<file path="src/rtl/gcd_pkg.sv">
// Shared definitions for the GCD engine: FSM state encoding, algorithm
// selectors and a sizing helper for the Stein shift counter.
package gcd_pkg;

    typedef enum logic [1:0] {
        ST_IDLE = 2'd0,
        ST_CALC = 2'd1,
        ST_DONE = 2'd2
    } state_e;

    localparam int ALGO_SUB   = 0;
    localparam int ALGO_STEIN = 1;

    // Bits needed to count common factors of two up to WIDTH.
    function automatic int k_width(input int width);
        return $clog2(width + 1);
    endfunction

endpackage

</file>
<file path="src/rtl/gcd_step.sv">
// One combinational GCD iteration: given the current x/y pair, produce the
// next pair, whether a common factor of two was removed, and whether the
// pair is already terminal (equal, or one of them zero).
module gcd_step
    import gcd_pkg::*;
#(
    parameter int WIDTH = 4,
    parameter int ALGO  = ALGO_SUB
) (
    input  logic [WIDTH-1:0] x_i,
    input  logic [WIDTH-1:0] y_i,
    output logic [WIDTH-1:0] x_nxt_o,
    output logic [WIDTH-1:0] y_nxt_o,
    output logic             inc_k_o,
    output logic             terminal_o
);

    logic             x_ge_y_s;
    logic [WIDTH-1:0] sub_x_s;
    logic [WIDTH-1:0] sub_y_s;

    // Larger := larger - smaller; the guard keeps the subtraction from wrapping.
    assign x_ge_y_s = (x_i >= y_i);
    assign sub_x_s  = x_ge_y_s ? (x_i - y_i) : x_i;
    assign sub_y_s  = x_ge_y_s ? y_i : (y_i - x_i);

    // Select the step rule for the configured algorithm and flag terminal pairs.
    always_comb begin
        x_nxt_o    = x_i;
        y_nxt_o    = y_i;
        inc_k_o    = 1'b0;
        terminal_o = (x_i == y_i) || (x_i == {WIDTH{1'b0}}) || (y_i == {WIDTH{1'b0}});
        case (ALGO)
            ALGO_SUB: begin
                x_nxt_o = sub_x_s;
                y_nxt_o = sub_y_s;
            end
            ALGO_STEIN: begin
                case ({x_i[0], y_i[0]})
                    2'b00: begin
                        x_nxt_o = x_i >> 1'b1;
                        y_nxt_o = y_i >> 1'b1;
                        inc_k_o = 1'b1;
                    end
                    2'b01:   x_nxt_o = x_i >> 1'b1;
                    2'b10:   y_nxt_o = y_i >> 1'b1;
                    2'b11: begin
                        x_nxt_o = sub_x_s;
                        y_nxt_o = sub_y_s;
                    end
                    default: begin
                        x_nxt_o = x_i;
                        y_nxt_o = y_i;
                    end
                endcase
            end
            default: begin
                x_nxt_o = sub_x_s;
                y_nxt_o = sub_y_s;
            end
        endcase
    end

endmodule

</file>
<file path="src/rtl/gcd_engine.sv">
// Autonomous GCD engine with valid/ready handshakes on operand and result
// sides. IDLE accepts a pair, CALC iterates one step per clock, DONE holds
// the result until the sink takes it. abort drops back to IDLE at once
// while leaving the last reported result untouched.
module gcd_engine
    import gcd_pkg::*;
#(
    parameter int WIDTH = 4,
    parameter int ALGO  = ALGO_SUB,
    parameter int CNT_W = 8
) (
    input  logic             clk,
    input  logic             reset,
    input  logic             abort,
    input  logic             in_valid,
    output logic             in_ready,
    input  logic [WIDTH-1:0] x_in,
    input  logic [WIDTH-1:0] y_in,
    output logic             out_valid,
    input  logic             out_ready,
    output logic [WIDTH-1:0] gcd_out,
    output logic [CNT_W-1:0] steps_out,
    output logic             zero_err,
    output logic             busy
);

    localparam int K_W = k_width(WIDTH);

    state_e           state_q, state_d;
    logic [WIDTH-1:0] x_q, x_d;
    logic [WIDTH-1:0] y_q, y_d;
    logic [K_W-1:0]   k_q, k_d;
    logic [CNT_W-1:0] cnt_q, cnt_d;
    logic [WIDTH-1:0] gcd_q, gcd_d;
    logic [CNT_W-1:0] steps_q, steps_d;
    logic             zero_err_q, zero_err_d;

    logic [WIDTH-1:0] x_step_s;
    logic [WIDTH-1:0] y_step_s;
    logic             inc_k_s;
    logic             terminal_s;
    logic [WIDTH-1:0] term_val_s;
    logic             both_zero_s;

    gcd_step #(
        .WIDTH (WIDTH),
        .ALGO  (ALGO)
    ) u_step (
        .x_i        (x_q),
        .y_i        (y_q),
        .x_nxt_o    (x_step_s),
        .y_nxt_o    (y_step_s),
        .inc_k_o    (inc_k_s),
        .terminal_o (terminal_s)
    );

    // Terminal value is the nonzero operand (or x when equal); zero when both are zero.
    assign term_val_s  = (x_q == {WIDTH{1'b0}}) ? y_q : x_q;
    assign both_zero_s = (x_q == {WIDTH{1'b0}}) && (y_q == {WIDTH{1'b0}});

    assign gcd_out   = gcd_q;
    assign steps_out = steps_q;
    assign zero_err  = zero_err_q;

    // State register.
    always_ff @(posedge clk or negedge reset) begin
        if (!reset) begin
            state_q <= ST_IDLE;
        end else begin
            state_q <= state_d;
        end
    end

    // Next-state logic; abort overrides every other transition.
    always_comb begin
        state_d = state_q;
        if (abort) begin
            state_d = ST_IDLE;
        end else begin
            case (state_q)
                ST_IDLE: begin
                    if (in_valid) begin
                        state_d = ST_CALC;
                    end else begin
                        state_d = ST_IDLE;
                    end
                end
                ST_CALC: begin
                    if (terminal_s) begin
                        state_d = ST_DONE;
                    end else begin
                        state_d = ST_CALC;
                    end
                end
                ST_DONE: begin
                    if (out_ready) begin
                        state_d = ST_IDLE;
                    end else begin
                        state_d = ST_DONE;
                    end
                end
                default: state_d = ST_IDLE;
            endcase
        end
    end

    // Handshake outputs decoded from the state register only.
    always_comb begin
        in_ready  = 1'b0;
        out_valid = 1'b0;
        busy      = 1'b0;
        case (state_q)
            ST_IDLE: in_ready  = 1'b1;
            ST_CALC: busy      = 1'b1;
            ST_DONE: out_valid = 1'b1;
            default: in_ready  = 1'b0;
        endcase
    end

    // Datapath next values: latch operands, iterate, or capture the result.
    always_comb begin
        x_d        = x_q;
        y_d        = y_q;
        k_d        = k_q;
        cnt_d      = cnt_q;
        gcd_d      = gcd_q;
        steps_d    = steps_q;
        zero_err_d = zero_err_q;
        if (!abort) begin
            case (state_q)
                ST_IDLE: begin
                    if (in_valid) begin
                        x_d   = x_in;
                        y_d   = y_in;
                        k_d   = {K_W{1'b0}};
                        cnt_d = {CNT_W{1'b0}};
                    end else begin
                        x_d = x_q;
                    end
                end
                ST_CALC: begin
                    if (terminal_s) begin
                        gcd_d      = term_val_s << k_q;
                        steps_d    = cnt_q;
                        zero_err_d = both_zero_s;
                    end else begin
                        x_d = x_step_s;
                        y_d = y_step_s;
                        k_d = k_q + K_W'(inc_k_s);
                        if (cnt_q != {CNT_W{1'b1}}) begin
                            cnt_d = cnt_q + CNT_W'(1'b1);
                        end else begin
                            cnt_d = cnt_q;
                        end
                    end
                end
                default: x_d = x_q;
            endcase
        end else begin
            x_d = x_q;
        end
    end

    // Datapath and result registers.
    always_ff @(posedge clk or negedge reset) begin
        if (!reset) begin
            x_q        <= {WIDTH{1'b0}};
            y_q        <= {WIDTH{1'b0}};
            k_q        <= {K_W{1'b0}};
            cnt_q      <= {CNT_W{1'b0}};
            gcd_q      <= {WIDTH{1'b0}};
            steps_q    <= {CNT_W{1'b0}};
            zero_err_q <= 1'b0;
        end else begin
            x_q        <= x_d;
            y_q        <= y_d;
            k_q        <= k_d;
            cnt_q      <= cnt_d;
            gcd_q      <= gcd_d;
            steps_q    <= steps_d;
            zero_err_q <= zero_err_d;
        end
    end

endmodule
</file>
<file path="config.mk">
export PLATFORM = asap7
export DESIGN_NAME = gcd_engine
export DESIGN_NICKNAME = d
export VERILOG_FILES = /design/src/rtl/gcd_pkg.sv /design/src/rtl/gcd_step.sv /design/src/rtl/gcd_engine.sv
export SDC_FILE = /design/constraint.sdc
export NUM_CORES = 1
export LEC_CHECK = 0
export BUFFER_PORTS_ARGS = -buffer_cell BUFx2_ASAP7_75t_R
export CORE_MARGIN = 1.2
export CORE_UTILIZATION = 29
export CORNER = BC
export DETAILED_ROUTE_END_ITERATION = 6
export SLEW_MARGIN = 10
export SYNTH_ARGS = -nofsm -noshare
export SYNTH_HDL_FRONTEND = slang
export SYNTH_HIERARCHICAL = 1
export SYNTH_MINIMUM_KEEP_SIZE = 0
export SYNTH_SLANG_ARGS = --single-unit
</file>
<file path="constraint.sdc">
# times in ps, capacitances in fF
create_clock -name clk -period 520 [get_ports clk]
set_input_delay 26 -clock clk [delete_from_list [all_inputs] [get_ports clk]]
set_output_delay 26 -clock clk [all_outputs]
set_load 3 [all_outputs]
</file>
# Word-level counts from Yosys, hierarchy flattened
# Index checks and enable logic that the tools add are counted.
dict set report op_classes {
  n_lt_le_gt_ge 1
  muxes 23
  add_sub_neg 3
  n_reduce_logical 12
  eq_ne 10
  n_shift 1
  bitwise 1
}
# operator n
set op_table {}
lappend op_table {{$mux 4} 7}
lappend op_table {{$mux 8} 3}
lappend op_table {{$reduce_and 5->1} 4}
lappend op_table {{$pmux 4 s2} 2}
lappend op_table {{$pmux 8 s2} 1}
lappend op_table {{$ne 2x2->1 const B} 5}
lappend op_table {{$add 8x1->8 const B} 1}
lappend op_table {{$logic_not 4->1} 2}
lappend op_table {{$ne 8x8->1 const B} 1}
lappend op_table {{$sub 4x4->4} 2}
lappend op_table {{$mux 2} 3}
lappend op_table {{$mux 3} 2}
lappend op_table {{$pmux 2 s3} 1}
lappend op_table {{$eq 4x4->1} 1}
lappend op_table {{$ge 4x4->1} 1}
lappend op_table {{$mux 1} 4}
lappend op_table {{$shl 4x3->4} 1}
lappend op_table {{$reduce_and 3->1} 1}
lappend op_table {{$eq 2x1->1 const B} 1}
lappend op_table {{$eq 2x2->1 const B} 1}
lappend op_table {{$logic_not 2->1} 1}
lappend op_table {{$logic_or 1x1->1} 2}
lappend op_table {{$ne 2x1->1 const B} 1}
lappend op_table {{$reduce_bool 2->1} 1}
lappend op_table {{2 further kinds} 2}
dict set report totals {
  input_bits 13
  reg_bits 34
  wordCells 59
  out_inout_bits 16
}

# Longest topological paths before layout
# Gate-level depths: netlist of run 1.
dict set report depth {
  word_depth 6
  depth_mapped 14
  depth_no_buf 11
}

# Hierarchy
# The synthesis of run 1 kept the hierarchy.
# module area_each_um2 seq_area_each_um2 cells_per_inst instances
set by_module_without_submodules {}
lappend by_module_without_submodules {gcd_engine 27.819 12.889 202 1}
lappend by_module_without_submodules {gcd_step 7.392 0.000 69 1}

# Worst setup path before layout of run 1
# No wires, ideal clock.
dict set report synth_timing {
  kind {flip-flop to flip-flop}
  startpoint {register y_q[1]}
  endpoint {register cnt_q[2]}
  setup_time_ps 15.7
  setup_slack_ps 236.4
  t_required_ps 504.3
  arrival_time_ps 267.9
  path_stages_with_launch 13
  path_cell_list {DFFASRHQNx1 > INVx1 > XNOR2x2 > OAI21x1 > OR4x1 > AND3x1 > INVx1 > OR2x2 > AO211x2 > INVx1 > BUFx3 > OA211x2 > OAI22x1}
}
dict set report synth_between {
  elab_chain_cells 5
}
# item line_no
set synth_rtl {}
lappend synth_rtl {{start, declared} gcd_engine.sv:31} ;# logic [WIDTH-1:0] y_q, y_d;
lappend synth_rtl {{start signal, assigned} gcd_engine.sv:168} ;# y_q <= {WIDTH{1'b0}};
lappend synth_rtl {{start signal, assigned} gcd_engine.sv:176} ;# y_q <= y_d;
lappend synth_rtl {{$eq 4x4->1} gcd_step.sv:32} ;# terminal_o = (x_i == y_i) || (x_i == {WIDTH{1'b0}}) || (y_i == {WIDTH{1'b0}});
lappend synth_rtl {{$logic_or 1x1->1} gcd_step.sv:32}
lappend synth_rtl {{$logic_or 1x1->1 (*)} gcd_step.sv:32}
lappend synth_rtl {{named net terminal_s} gcd_engine.sv:41} ;# logic terminal_s;
lappend synth_rtl {{$ne 2x2->1 (no line) (*)} --}
lappend synth_rtl {{$reduce_and 5->1 (no line) (*)} --}
lappend synth_rtl {{end signal, assigned} gcd_engine.sv:170} ;# cnt_q <= {CNT_W{1'b0}};
lappend synth_rtl {{end signal, assigned} gcd_engine.sv:178} ;# cnt_q <= cnt_d;
lappend synth_rtl {{end, declared} gcd_engine.sv:33} ;# logic [CNT_W-1:0] cnt_q, cnt_d;
# Mark *: on every way through the listed nets, which the timed path passes. The rest lies on a longest branch.
# A chain may end at the register's enable or synchronous reset.

# Final worst setup path of run 1
dict set report layout_timing {
  startpoint {register x_q[2]}
  endpoint {register cnt_q[4]}
}
dict set report layout_between {
  elab_chain_cells 5
}
# item line_no
set layout_rtl {}
lappend layout_rtl {{start, declared} gcd_engine.sv:30} ;# logic [WIDTH-1:0] x_q, x_d;
lappend layout_rtl {{start signal, assigned} gcd_engine.sv:167} ;# x_q <= {WIDTH{1'b0}};
lappend layout_rtl {{$eq 4x4->1 or $logic_not 4->1 (tied branches)} gcd_step.sv:32}
lappend layout_rtl {{$logic_or 1x1->1 (*) (2 in series)} gcd_step.sv:32}
lappend layout_rtl {{named net terminal_s} gcd_engine.sv:41}
lappend layout_rtl {{$ne 2x2->1 (no line) (*)} --}
lappend layout_rtl {{$reduce_and 5->1 (no line) (*)} --}
# Marked as above.

==> results of run 1 <==
## synth_stat cells, types with 2 or more instances
| master | count | area, µm² |
|---|---|---|
| AND2x2_ASAP7_75t_R | 12 | 1.05 |
| AND3x1_ASAP7_75t_R | 7 | 0.612 |
| AND4x1_ASAP7_75t_R | 6 | 0.612 |
| AND5x1_ASAP7_75t_R | 2 | 0.233 |
| AO21x1_ASAP7_75t_R | 12 | 1.05 |
| AO32x1_ASAP7_75t_R | 3 | 0.350 |
| AOI21x1_ASAP7_75t_R | 5 | 0.583 |
| BUFx2_ASAP7_75t_R | 7 | 0.510 |
| BUFx3_ASAP7_75t_R | 3 | 0.262 |
| BUFx4f_ASAP7_75t_R | 3 | 0.350 |
| BUFx6f_ASAP7_75t_R | 2 | 0.292 |
| DFFASRHQNx1_ASAP7_75t_R | 34 | 12.9 |
| FAx1_ASAP7_75t_R | 2 | 0.408 |
| INVx1_ASAP7_75t_R | 39 | 1.71 |
| MAJx2_ASAP7_75t_R | 2 | 0.262 |
| NAND2x1_ASAP7_75t_R | 26 | 2.27 |
| NOR2x1_ASAP7_75t_R | 10 | 0.875 |
| OA211x2_ASAP7_75t_R | 12 | 1.40 |
| OA21x2_ASAP7_75t_R | 14 | 1.43 |
| OAI21x1_ASAP7_75t_R | 3 | 0.350 |
| OAI22x1_ASAP7_75t_R | 3 | 0.437 |
| OR2x2_ASAP7_75t_R | 10 | 0.875 |
| OR3x1_ASAP7_75t_R | 19 | 1.66 |
| OR4x1_ASAP7_75t_R | 6 | 0.612 |
| OR5x1_ASAP7_75t_R | 2 | 0.233 |
| XNOR2x2_ASAP7_75t_R | 4 | 0.642 |
| XOR2x2_ASAP7_75t_R | 3 | 0.481 |
## area by class of cell
cell class / instances / area [µm²]
clock inverters: 1 / 0.0875
flip-flops and latches: 34 / 12.9
tie cells: 35 / 1.53
multi-input cells: 178 / 18.9
repair buffers: 29 / 2.11
fillers: 587 / 77.7
well taps: 80 / 2.33
clock buffers: 7 / 0.919
inverters: 42 / 1.92
## power by group through the flow
stage / logic [mW] / clock network, mW / registers [mW]
2_1_floorplan: 0.381 / 0 / 0.158
3_3_place_gp: 0.404 / 0 / 0.171
3_5_place_dp: 0.405 / 0 / 0.172
4_1_cts: 0.406 / 0.0823 / 0.169
5_1_grt: 0.424 / 0.0851 / 0.172
6_report: 0.407 / 0.0809 / 0.169
## per-layer routing
layer | track usage, % | wire [µm] | up-vias
M7 | 0 | 0 | -
M6 | 0 | 0 | 0
M5 | 1.72 | 24 | 0
M4 | 1.21 | 52 | 25
M3 | 9.51 | 344 | 111
M2 | 10.7 | 271 | 1434
M1 | - | - | 992
## cell usage in the layout (no fill, tap or decap), types with 2 or more instances in the layout
| master | count |
|---|---|
| BUFx4_ASAP7_75t_R | 5 |
| OR4x1_ASAP7_75t_R | 6 |
| AO32x1_ASAP7_75t_R | 3 |
| OR3x1_ASAP7_75t_R | 19 |
| OAI22x1_ASAP7_75t_R | 3 |
| MAJx2_ASAP7_75t_R | 2 |
| XOR2x2_ASAP7_75t_R | 3 |
| AND4x1_ASAP7_75t_R | 6 |
| FAx1_ASAP7_75t_R | 2 |
| DFFASRHQNx1_ASAP7_75t_R | 34 |
| TIEHIx1_ASAP7_75t_R | 34 |
| OR5x1_ASAP7_75t_R | 2 |
| OR2x2_ASAP7_75t_R | 10 |
| NAND2x1_ASAP7_75t_R | 26 |
| AND2x2_ASAP7_75t_R | 12 |
| NOR2x1_ASAP7_75t_R | 10 |
| AND5x1_ASAP7_75t_R | 2 |
| OA211x2_ASAP7_75t_R | 12 |
| AOI21x1_ASAP7_75t_R | 5 |
| INVx1_ASAP7_75t_R | 39 |
| OA21x2_ASAP7_75t_R | 14 |
| AND3x1_ASAP7_75t_R | 7 |
| XNOR2x2_ASAP7_75t_R | 4 |
| AO21x1_ASAP7_75t_R | 12 |
| OAI21x1_ASAP7_75t_R | 3 |
| BUFx2_ASAP7_75t_R | 29 |
| INVx4_ASAP7_75t_R | 2 |
## flip-flops by register name, summed over array words and instances (netlist names)
| register | count |
|---|---|
| k_q | 3 |
| steps_out | 8 |
| gcd_out | 4 |
| x_q | 4 |
| state_q | 2 |
| cnt_q | 8 |
| zero_err | 1 |
| y_q | 4 |
## worst register-to-register path: stages, from the launching register on
cell	delay, ps
DFFASRHQNx1_ASAP7_75t_R	55
INVx1_ASAP7_75t_R	37
INVx1_ASAP7_75t_R	15
AND2x2_ASAP7_75t_R	25
OR4x1_ASAP7_75t_R	25
AND3x1_ASAP7_75t_R	12
INVx1_ASAP7_75t_R	11
OR2x2_ASAP7_75t_R	17
AO211x2_ASAP7_75t_R	37
INVx1_ASAP7_75t_R	58
OA211x2_ASAP7_75t_R	57
OAI22x1_ASAP7_75t_R	11
## what timing repair did
action | in CTS | in global routing
hold endpoints to repair | 1 | 0
hold buffers | 1 | 0
gates resized for setup | 0 | 0
## final timing paths
check	startpoint	end	slack, ps	cells after the start
max	x_q[2]	cnt_q[4]	144	11
min	reset	steps_out[1]	0.8	1
max reg2reg	x_q[2]	cnt_q[4]	144	11
min reg2reg	gcd_out[0]	gcd_out[0]	47	2
max in group asynchronous	reset	zero_err	495	1
min in group clk	abort	state_q[1]	10	3
## cells by family after synthesis
logic type                 after synthesis
other                                    2
AOI/OAI and AO/OA                       62
buffers and inverters                   57
DFF                                     34
adders and majority gates                4
and+or+nand+nor                        105
xor gates and xnor gates                 7
==> results.sh, run 1 <==
export IMPL_run_status="finished clean"
export IMPL_postLayoutCoreUtil_pct=34.4
export IMPL_cell_area_placed_um2=39.6
export IMPL_synth_async_sr_flop_share_pct=100
export IMPL_power_frac_clock_pct=12.3
export IMPL_gr_total_overflow=0
export IMPL_drive_gt1_share_pct=33.1
export IMPL_drv_max_cap_violation_count=0
export IMPL_finalSetupViolCount=0
export IMPL_fin_ws_ps=144
export IMPL_timing_critical_path_cells="INVx1 > INVx1 > AND2x2 > OR4x1 > AND3x1 > INVx1 > OR2x2 > AO211x2 > INVx1 > OA211x2 > OAI22x1"
export IMPL_cp_common_cell="INVx1_ASAP7_75t_R"
export IMPL_p_int_mw=0.379
export IMPL_area_growth_pct=15.6
export IMPL_final_design_area_no_fill_um2=40.7
export IMPL_tritoncts_clock_tree="built"
export IMPL_cts_setup_buffers=0
export IMPL_peakVddDrop_mv=3.71
export IMPL_synthesis_area_um2=35.2
export IMPL_floorplan_initialDensity_pct=29.7
export IMPL_cts_root_buffer="BUFx4_ASAP7_75t_R"
export IMPL_relSlewSlack_pct=59.0
export IMPL_static_leakage_power_nw=20.5
export IMPL_timing_critical_path_buf_inv=4
export IMPL_floorplan_die_area_um2=180
export IMPL_drc_viols=0
export IMPL_worst_path_dominant_cell_family="buffers and inverters"
export IMPL_post_synthesis_adder_cell_area_fraction_pct=1.90
export IMPL_arrival_ps=403
export IMPL_clkTransAtPathRegs_ps=17
export IMPL_hold_path_class="input pin to async pin"
export IMPL_power_frac_comb_pct=62.0
export IMPL_hpwl_um=521
export IMPL_p_seq_share_pct=25.7
export IMPL_final_hold_worst_slack_ps=0.773
export IMPL_final_routed_wire_length_divided_by_cell_count_um=1.71
export IMPL_seq_area_frac_synth_pct=36.6
export IMPL_antenna_cells=0
export IMPL_main_combinational_cell_family_by_area_after_synthesis="simple AND/OR/NAND/NOR gates"
export IMPL_switchingPower_mw=0.278
export IMPL_design_final_nets=340
export IMPL_finalPower_mw=0.657
export IMPL_switching_share_pct=42.3
export IMPL_fp_dieW_um=13.4
export IMPL_synth_ff_type="DFFASRHQNx1_ASAP7_75t_R"
export IMPL_avg_vias_per_cell=6.31
export IMPL_tns_ps=0
export IMPL_grt_first_pass_wirelength_mm=1.13
export IMPL_1st_pass_router_iterations=3
export IMPL_insertion_delay_ps=41
export IMPL_htreeDepth=2
export IMPL_synth_xor_area_share_pct=3.19
export IMPL_core_area_um2=118
export IMPL_dp_cells=397
export IMPL_timing_worst_setup_path_type="flip-flop to flip-flop"
export IMPL_synth_seq_cells=34
export IMPL_die_h_um=13.4
export IMPL_netlist_instances=271
export IMPL_post_synth_and_or_nand_nor_area_fraction_pct=27.6
export IMPL_first_global_vias=2411
export IMPL_worst_endpoint_required_ps=547
export IMPL_slowest_delay_ps=56
export IMPL_place_congestion=0.548
export IMPL_post_layout_nonfiller_instances=406
export IMPL_synth_compound_area_share_pct=21.0
export IMPL_post_route_min_period_ps=376
export IMPL_drv_slew=0
export IMPL_ys_warnings_count=33
export IMPL_postRouteWirelength_um=693
export IMPL_report_final_hold_viol_count=0
export IMPL_tritoncts_num_buffers=5
export IMPL_critPathLaunchType="flip-flop"
export IMPL_cp_end_kind="flip-flop"
export IMPL_synth_avg_cell_area_um2=0.130
export IMPL_netlist_cell_type_count=47
export IMPL_placement_io_buffers=28
export IMPL_finalClockSkew_ps=2.73
export IMPL_pre_cts_slack_ps=151
export IMPL_grt_setup_unrepaired="false"
export IMPL_drtIter0Drc=61
export IMPL_row_count=40
export IMPL_globalRouteTotalUtil_pct=4.75
export IMPL_timing_critical_path_slowest_stage_cell="INVx1_ASAP7_75t_R"
export IMPL_final_period_utilization_pct=72.3
export IMPL_via_count=2562
export IMPL_io_pin_count=29
export IMPL_grt_start_max_net_pins=35
export IMPL_worst_path_max_fanout=21
export IMPL_power_density_cell_area_nw_per_um2=16100
export IMPL_cts_sink_count=34
export IMPL_cts_max_path_buffers=2
export IMPL_max_freq_mhz=2660
export IMPL_drtAntennaViolNets=0
export IMPL_worst_slew_pin_slew_ps=131
Note: power is estimated with default switching activity, not from simulation.
==> inputs of run 2 (changes only) <==
Clock period 520 ps to 328 ps, I/O delays scaled along.
==> run 2 against run 1 <==
Against the previous run:
- clock power grew 26%
- maximum frequency grew 28%
- wire length shrank 0.43%
- combinational power grew 60%
- global-route usage grew 0.077 points
==> results.sh, run 2 (synthesis gave the netlist of run 1 again) <==
export IMPL_run_status="finished clean"
export IMPL_placement_io_buffers=28
export IMPL_worst_path_max_fanout=9
export IMPL_first_global_vias=2405
export IMPL_grt_setup_unrepaired="false"
export IMPL_htreeDepth=2
export IMPL_row_count=40
export IMPL_drv_slew=0
export IMPL_die_h_um=13.4
export IMPL_n_fill_cell=597
export IMPL_relSlewSlack_pct=64.4
export IMPL_post_route_min_period_ps=293
export IMPL_insertion_delay_ps=42
export IMPL_worst_slew_pin_slew_ps=114
export IMPL_drtIter0Drc=101
export IMPL_fp_dieW_um=13.4
export IMPL_area_sequential_um2=12.9
export IMPL_drtAntennaViolNets=0
export IMPL_multi_input_area_um2=18.9
export IMPL_tns_ps=0
export IMPL_pre_cts_slack_ps=41.1
export IMPL_cts_setup_buffers=0
export IMPL_core_area_um2=118
export IMPL_avg_vias_per_cell=6.27
export IMPL_tritoncts_clock_tree="built"
export IMPL_io_pin_count=29
export IMPL_most_common_cell_after_layout_fill_and_taps_aside="INVx1_ASAP7_75t_R"
export IMPL_finalClockSkew_ps=2.49
export IMPL_peakVddDrop_mv=6.85
export IMPL_grt_start_max_net_pins=35
export IMPL_worst_endpoint_required_ps=355
export IMPL_hpwl_um=518
export IMPL_layout_cells_most_common_list="39 x INVx1_ASAP7_75t_R, 34 x DFFASRHQNx1_ASAP7_75t_R, 34 x TIEHIx1_ASAP7_75t_R"
export IMPL_postRouteWirelength_um=690
export IMPL_timing_worst_setup_path_type="flip-flop to flip-flop"
export IMPL_cts_root_buffer="BUFx4_ASAP7_75t_R"
export IMPL_cp_end_kind="flip-flop"
export IMPL_gr_total_overflow=0
export IMPL_drc_viols=0
export IMPL_arrival_ps=321
export IMPL_globalRouteTotalUtil_pct=4.82
export IMPL_area_growth_pct=16.8
export IMPL_postLayoutCoreUtil_pct=34.7
export IMPL_floorplan_die_area_um2=180
export IMPL_report_final_hold_viol_count=0
export IMPL_hold_path_class="input pin to async pin"
export IMPL_finalSetupViolCount=0
export IMPL_rrSetupSlack_ps=35
export IMPL_grt_first_pass_wirelength_mm=1.14
export IMPL_place_congestion=0.547
export IMPL_antenna_cells=0
export IMPL_via_count=2595
export IMPL_drive_gt1_share_pct=34.7
export IMPL_drv_max_cap_violation_count=0
export IMPL_floorplan_initialDensity_pct=29.7
export IMPL_fin_ws_ps=34.5
export IMPL_design_final_nets=348
export IMPL_final_routed_wire_length_divided_by_cell_count_um=1.67
export IMPL_static_leakage_power_nw=20.8
export IMPL_cts_sink_count=34
export IMPL_tritoncts_num_buffers=5
export IMPL_cts_max_path_buffers=2
export IMPL_1st_pass_router_iterations=4
export IMPL_critPathLaunchType="flip-flop"
export IMPL_final_period_utilization_pct=89.5
export IMPL_max_freq_mhz=3410
export IMPL_clkTransAtPathRegs_ps=18
export IMPL_power_density_cell_area_nw_per_um2=24900
-- run 2: layer usage --
layer  GRT usage (%)  wire [µm]
M2              11.6        291
M3              9.29        325
M4              1.12         48
M5              1.63         25
M6                 0          0
M7                 0          0
-- run 2: final timing paths --
kind	from	endpoint	cells after the start
max	x_q[3]	cnt_q[4]	11
min	reset	steps_out[2]	2
max reg2reg	x_q[3]	cnt_q[4]	11
min reg2reg	gcd_out[0]	gcd_out[0]	2
max in group asynchronous	reset	gcd_out[3]	2
min in group clk	y_in[3]	y_q[3]	3
-- run 2: layout make-up --
cell class	count	area share, %
clock buffers	5	1.24
well taps	80	5.67
multi-input cells	178	46.0
repair buffers	37	6.77
flip-flops and latches	34	31.3
tie cells	35	3.72
inverters	42	4.68
clock inverters	3	0.603
-- run 2: repair_timing --
| item | 4_1_cts | 5_1_grt |
|---|---|---|
| hold buffers | 3 | 0 |
| endpoints found under the hold margin | 35 | 0 |
| gates resized for setup | 0 | 0 |
-- run 2: power by group --
part / internal, mW / switching, mW / leakage [nW]
combinational: 0.324 / 0.328 / 16.5
clock: 0.0419 / 0.0596 / 0.560
sequential: 0.214 / 0.0543 / 3.76
-- run 2: worst max-delay path: stages, from the launching register on --
cell and delay (ps):
DFFASRHQNx1_ASAP7_75t_R 54, INVx1_ASAP7_75t_R 31, AND2x2_ASAP7_75t_R 26, OAI21x1_ASAP7_75t_R 8
OR4x1_ASAP7_75t_R 26, AND3x1_ASAP7_75t_R 12, INVx1_ASAP7_75t_R 11, OR2x2_ASAP7_75t_R 17
AO211x2_ASAP7_75t_R 21, INVx1_ASAP7_75t_R 22, OA211x2_ASAP7_75t_R 40, OAI22x1_ASAP7_75t_R 9
-- run 2: per-stage QoR --
step / std cells / power [mW] / hold slack (ps) / cell area [µm²]
6_report: 414 / 1.02 / 2.48 / 41.1
3_5_place_dp: 403 / 0.923 / 36.4 / 40.1
5_1_grt: 414 / 1.06 / 5.30 / 41.1
2_1_floorplan: 304 / 0.854 / -0.503 / 36.7
3_3_place_gp: 403 / 0.921 / 37.2 / 40.1
4_1_cts: 414 / 1.02 / 4.43 / 41.1
==> inputs of run 3 (changes only) <==
--- a/config.mk
+++ b/config.mk
@@ -11,4 +11,5 @@
 export CORNER = BC
 export DETAILED_ROUTE_END_ITERATION = 6
+export PLACE_DENSITY = 0.5
 export SLEW_MARGIN = 10
 export SYNTH_ARGS = -nofsm -noshare
==> constraint.sdc (replaced) <==
# times in ps, capacitances in fF
create_clock -name clk -period 328 [get_ports clk]
set_input_delay 65.6 -clock clk [delete_from_list [all_inputs] [get_ports clk]]
set_output_delay 65.6 -clock clk [all_outputs]
set_load 3 [all_outputs]
==> run 3 against run 2 <==
Against the previous run:
- clock skew is 0.22 ps higher
- sequential cell count stayed put
- setup slack worse by 0.70 ps
- sequential share of layout area hardly changed
- cell area hardly changed
- combinational power hardly changed
- maximum frequency is 0.24% lower
- largest cell class unchanged
==> results.sh, run 3 (synthesis gave the netlist of run 1 again) <==
export IMPL_routedLengthm2_um=298
export IMPL_1st_pass_router_iterations=4
export IMPL_drc_viols=0
export IMPL_antenna_cells=0
export IMPL_clkTransAtPathRegs_ps=17
export IMPL_drv_slew=0
export IMPL_final_routed_wire_length_divided_by_cell_count_um=1.70
export IMPL_power_density_cell_area_nw_per_um2=25500
export IMPL_fin_ws_ps=33.8
export IMPL_max_freq_mhz=3400
export IMPL_cell_area_placed_um2=40.1
export IMPL_switchingPower_mw=0.439
export IMPL_peakVddDrop_mv=7.20
export IMPL_power_frac_clock_pct=12.3
export IMPL_drtIter0Drc=65
export IMPL_cts_sink_count=34
export IMPL_final_design_area_no_fill_um2=41.1
export IMPL_core_area_um2=118
export IMPL_slowest_delay_ps=53
export IMPL_p_seq_share_pct=25.5
export IMPL_floorplan_initialDensity_pct=29.7
export IMPL_run_status="finished clean"
export IMPL_timing_critical_path_slowest_stage_cell="DFFASRHQNx1_ASAP7_75t_R"
export IMPL_finalSetupViolCount=0
export IMPL_drv_max_cap_violation_count=0
export IMPL_grt_first_pass_wirelength_mm=1.14
export IMPL_dp_cells=403
export IMPL_post_layout_nonfiller_instances=411
export IMPL_worst_endpoint_required_ps=366
export IMPL_final_period_utilization_pct=89.7
export IMPL_detailroute_wirelength_m3_um=339
export IMPL_grt_setup_unrepaired="false"
export IMPL_postRouteWirelength_um=699
export IMPL_cts_root_buffer="BUFx4_ASAP7_75t_R"
export IMPL_fp_dieW_um=13.4
export IMPL_cts_max_path_buffers=2
export IMPL_hold_path_class="input pin to async pin"
export IMPL_power_frac_comb_pct=62.2
export IMPL_relSlewSlack_pct=65.0
export IMPL_timing_worst_setup_path_type="flip-flop to flip-flop"
export IMPL_report_final_hold_viol_count=0
export IMPL_arrival_ps=332
export IMPL_die_h_um=13.4
export IMPL_floorplan_die_area_um2=180
export IMPL_hpwl_um=532
export IMPL_finalClockSkew_ps=2.71
export IMPL_placement_io_buffers=28
export IMPL_grt_start_max_net_pins=35
export IMPL_most_common_cell_after_layout_fill_and_taps_aside="INVx1_ASAP7_75t_R"
export IMPL_gr_total_overflow=0
export IMPL_place_congestion=0.538
export IMPL_cp_common_cell="INVx1_ASAP7_75t_R"
export IMPL_pre_cts_slack_ps=40.9
export IMPL_finalPower_mw=1.05
export IMPL_htreeDepth=2
export IMPL_worst_slew_pin_slew_ps=112
export IMPL_p_int_mw=0.610
export IMPL_m4_length_um=32
export IMPL_row_count=40
export IMPL_n_fill_cell=655
export IMPL_timing_critical_path_cells="INVx1 > AND2x2 > OAI21x1 > OR4x1 > AND3x1 > INVx1 > OR2x2 > AO211x2 > INVx1 > BUFx3 > OA211x2"
export IMPL_cts_setup_buffers=0
export IMPL_tns_ps=0
export IMPL_tritoncts_num_buffers=5
export IMPL_globalRouteTotalUtil_pct=4.86
export IMPL_io_pin_count=29
export IMPL_tritoncts_clock_tree="built"
export IMPL_critPathLaunchType="flip-flop"
export IMPL_switching_share_pct=41.9
export IMPL_post_route_min_period_ps=294
export IMPL_drtAntennaViolNets=0
export IMPL_worst_path_max_fanout=14
export IMPL_drive_gt1_share_pct=34.1
export IMPL_via_count=2547
export IMPL_insertion_delay_ps=42
export IMPL_cts_resized=0
export IMPL_ctsHoldBuffers=0
export IMPL_layout_cells_most_common_list="39 x INVx1_ASAP7_75t_R, 34 x DFFASRHQNx1_ASAP7_75t_R, 34 x TIEHIx1_ASAP7_75t_R"
export IMPL_first_global_vias=2307
export IMPL_static_leakage_power_nw=20.9
export IMPL_area_growth_pct=16.9
export IMPL_cp_end_kind="flip-flop"
export IMPL_avg_vias_per_cell=6.20
export IMPL_design_final_nets=345
[run 3: metrics by stage]
step,utilization (%),hold WS [ps]
after floorplan,-,45.9
after global placement,33.9,46.8
after detailed placement,33.9,47.0
after CTS,34.8,38.4
after global routing,34.8,38.8
final,34.8,39.6
[run 3: final cells by class]
cell class,instances,area (µm²),area share [%]
Multi-Input combinational cell,178,18.9,45.9
Timing Repair Buffer,34,2.57,6.24
Clock buffer,7,0.919,2.23
Inverter,42,1.92,4.68
Clock inverter,1,0.0875,0.213
Tap cell,80,2.33,5.67
Tie cell,35,1.53,3.72
Sequential cell,34,12.9,31.3
[run 3: worst max-delay path, delay by kind of cell (launching register included)]
| kind | cells | cell delay [ps] |
|---|---|---|
| AO/OA/AOI/OAI | 3 | 57 |
| buffers and inverters | 4 | 91 |
| flip-flops | 1 | 53 |
| AND/OR/NAND/NOR | 4 | 83 |
[run 3: path summary, 6_finish.rpt]
path	startpoint	end	slack [ps]	depth (start not counted)
worst min register to register	gcd_out[2]	gcd_out[2]	47	2
worst min-delay path	reset	steps_out[2]	40	1
min in group clk	out_ready	state_q[1]	40	3
max in group asynchronous	reset	k_q[0]	263	1
worst max register to register	x_q[3]	y_q[1]	34	11
worst max-delay path	x_q[3]	y_q[1]	34	11
[run 3: routing by layer]
| metal | up-vias | track usage, % | share of wire, % |
|---|---|---|---|
| M2 | 1434 | 11.7 | 43 |
| M4 | 21 | 1.05 | 4.6 |
| M3 | 88 | 9.13 | 48 |
| M6 | 0 | 0 | 0 |
| M5 | 2 | 1.95 | 3.9 |
| M1 | 1002 | - | - |
| M7 | - | 0 | 0 |
[run 3: power by group through the flow]
stage | Clock, mW | Combinational [mW] | Sequential (mW)
6_report | 0.129 | 0.652 | 0.267
5_1_grt | 0.137 | 0.682 | 0.272
4_1_cts | 0.131 | 0.656 | 0.268
3_5_place_dp | 0 | 0.655 | 0.271
3_3_place_gp | 0 | 0.654 | 0.271
2_1_floorplan | 0 | 0.604 | 0.250
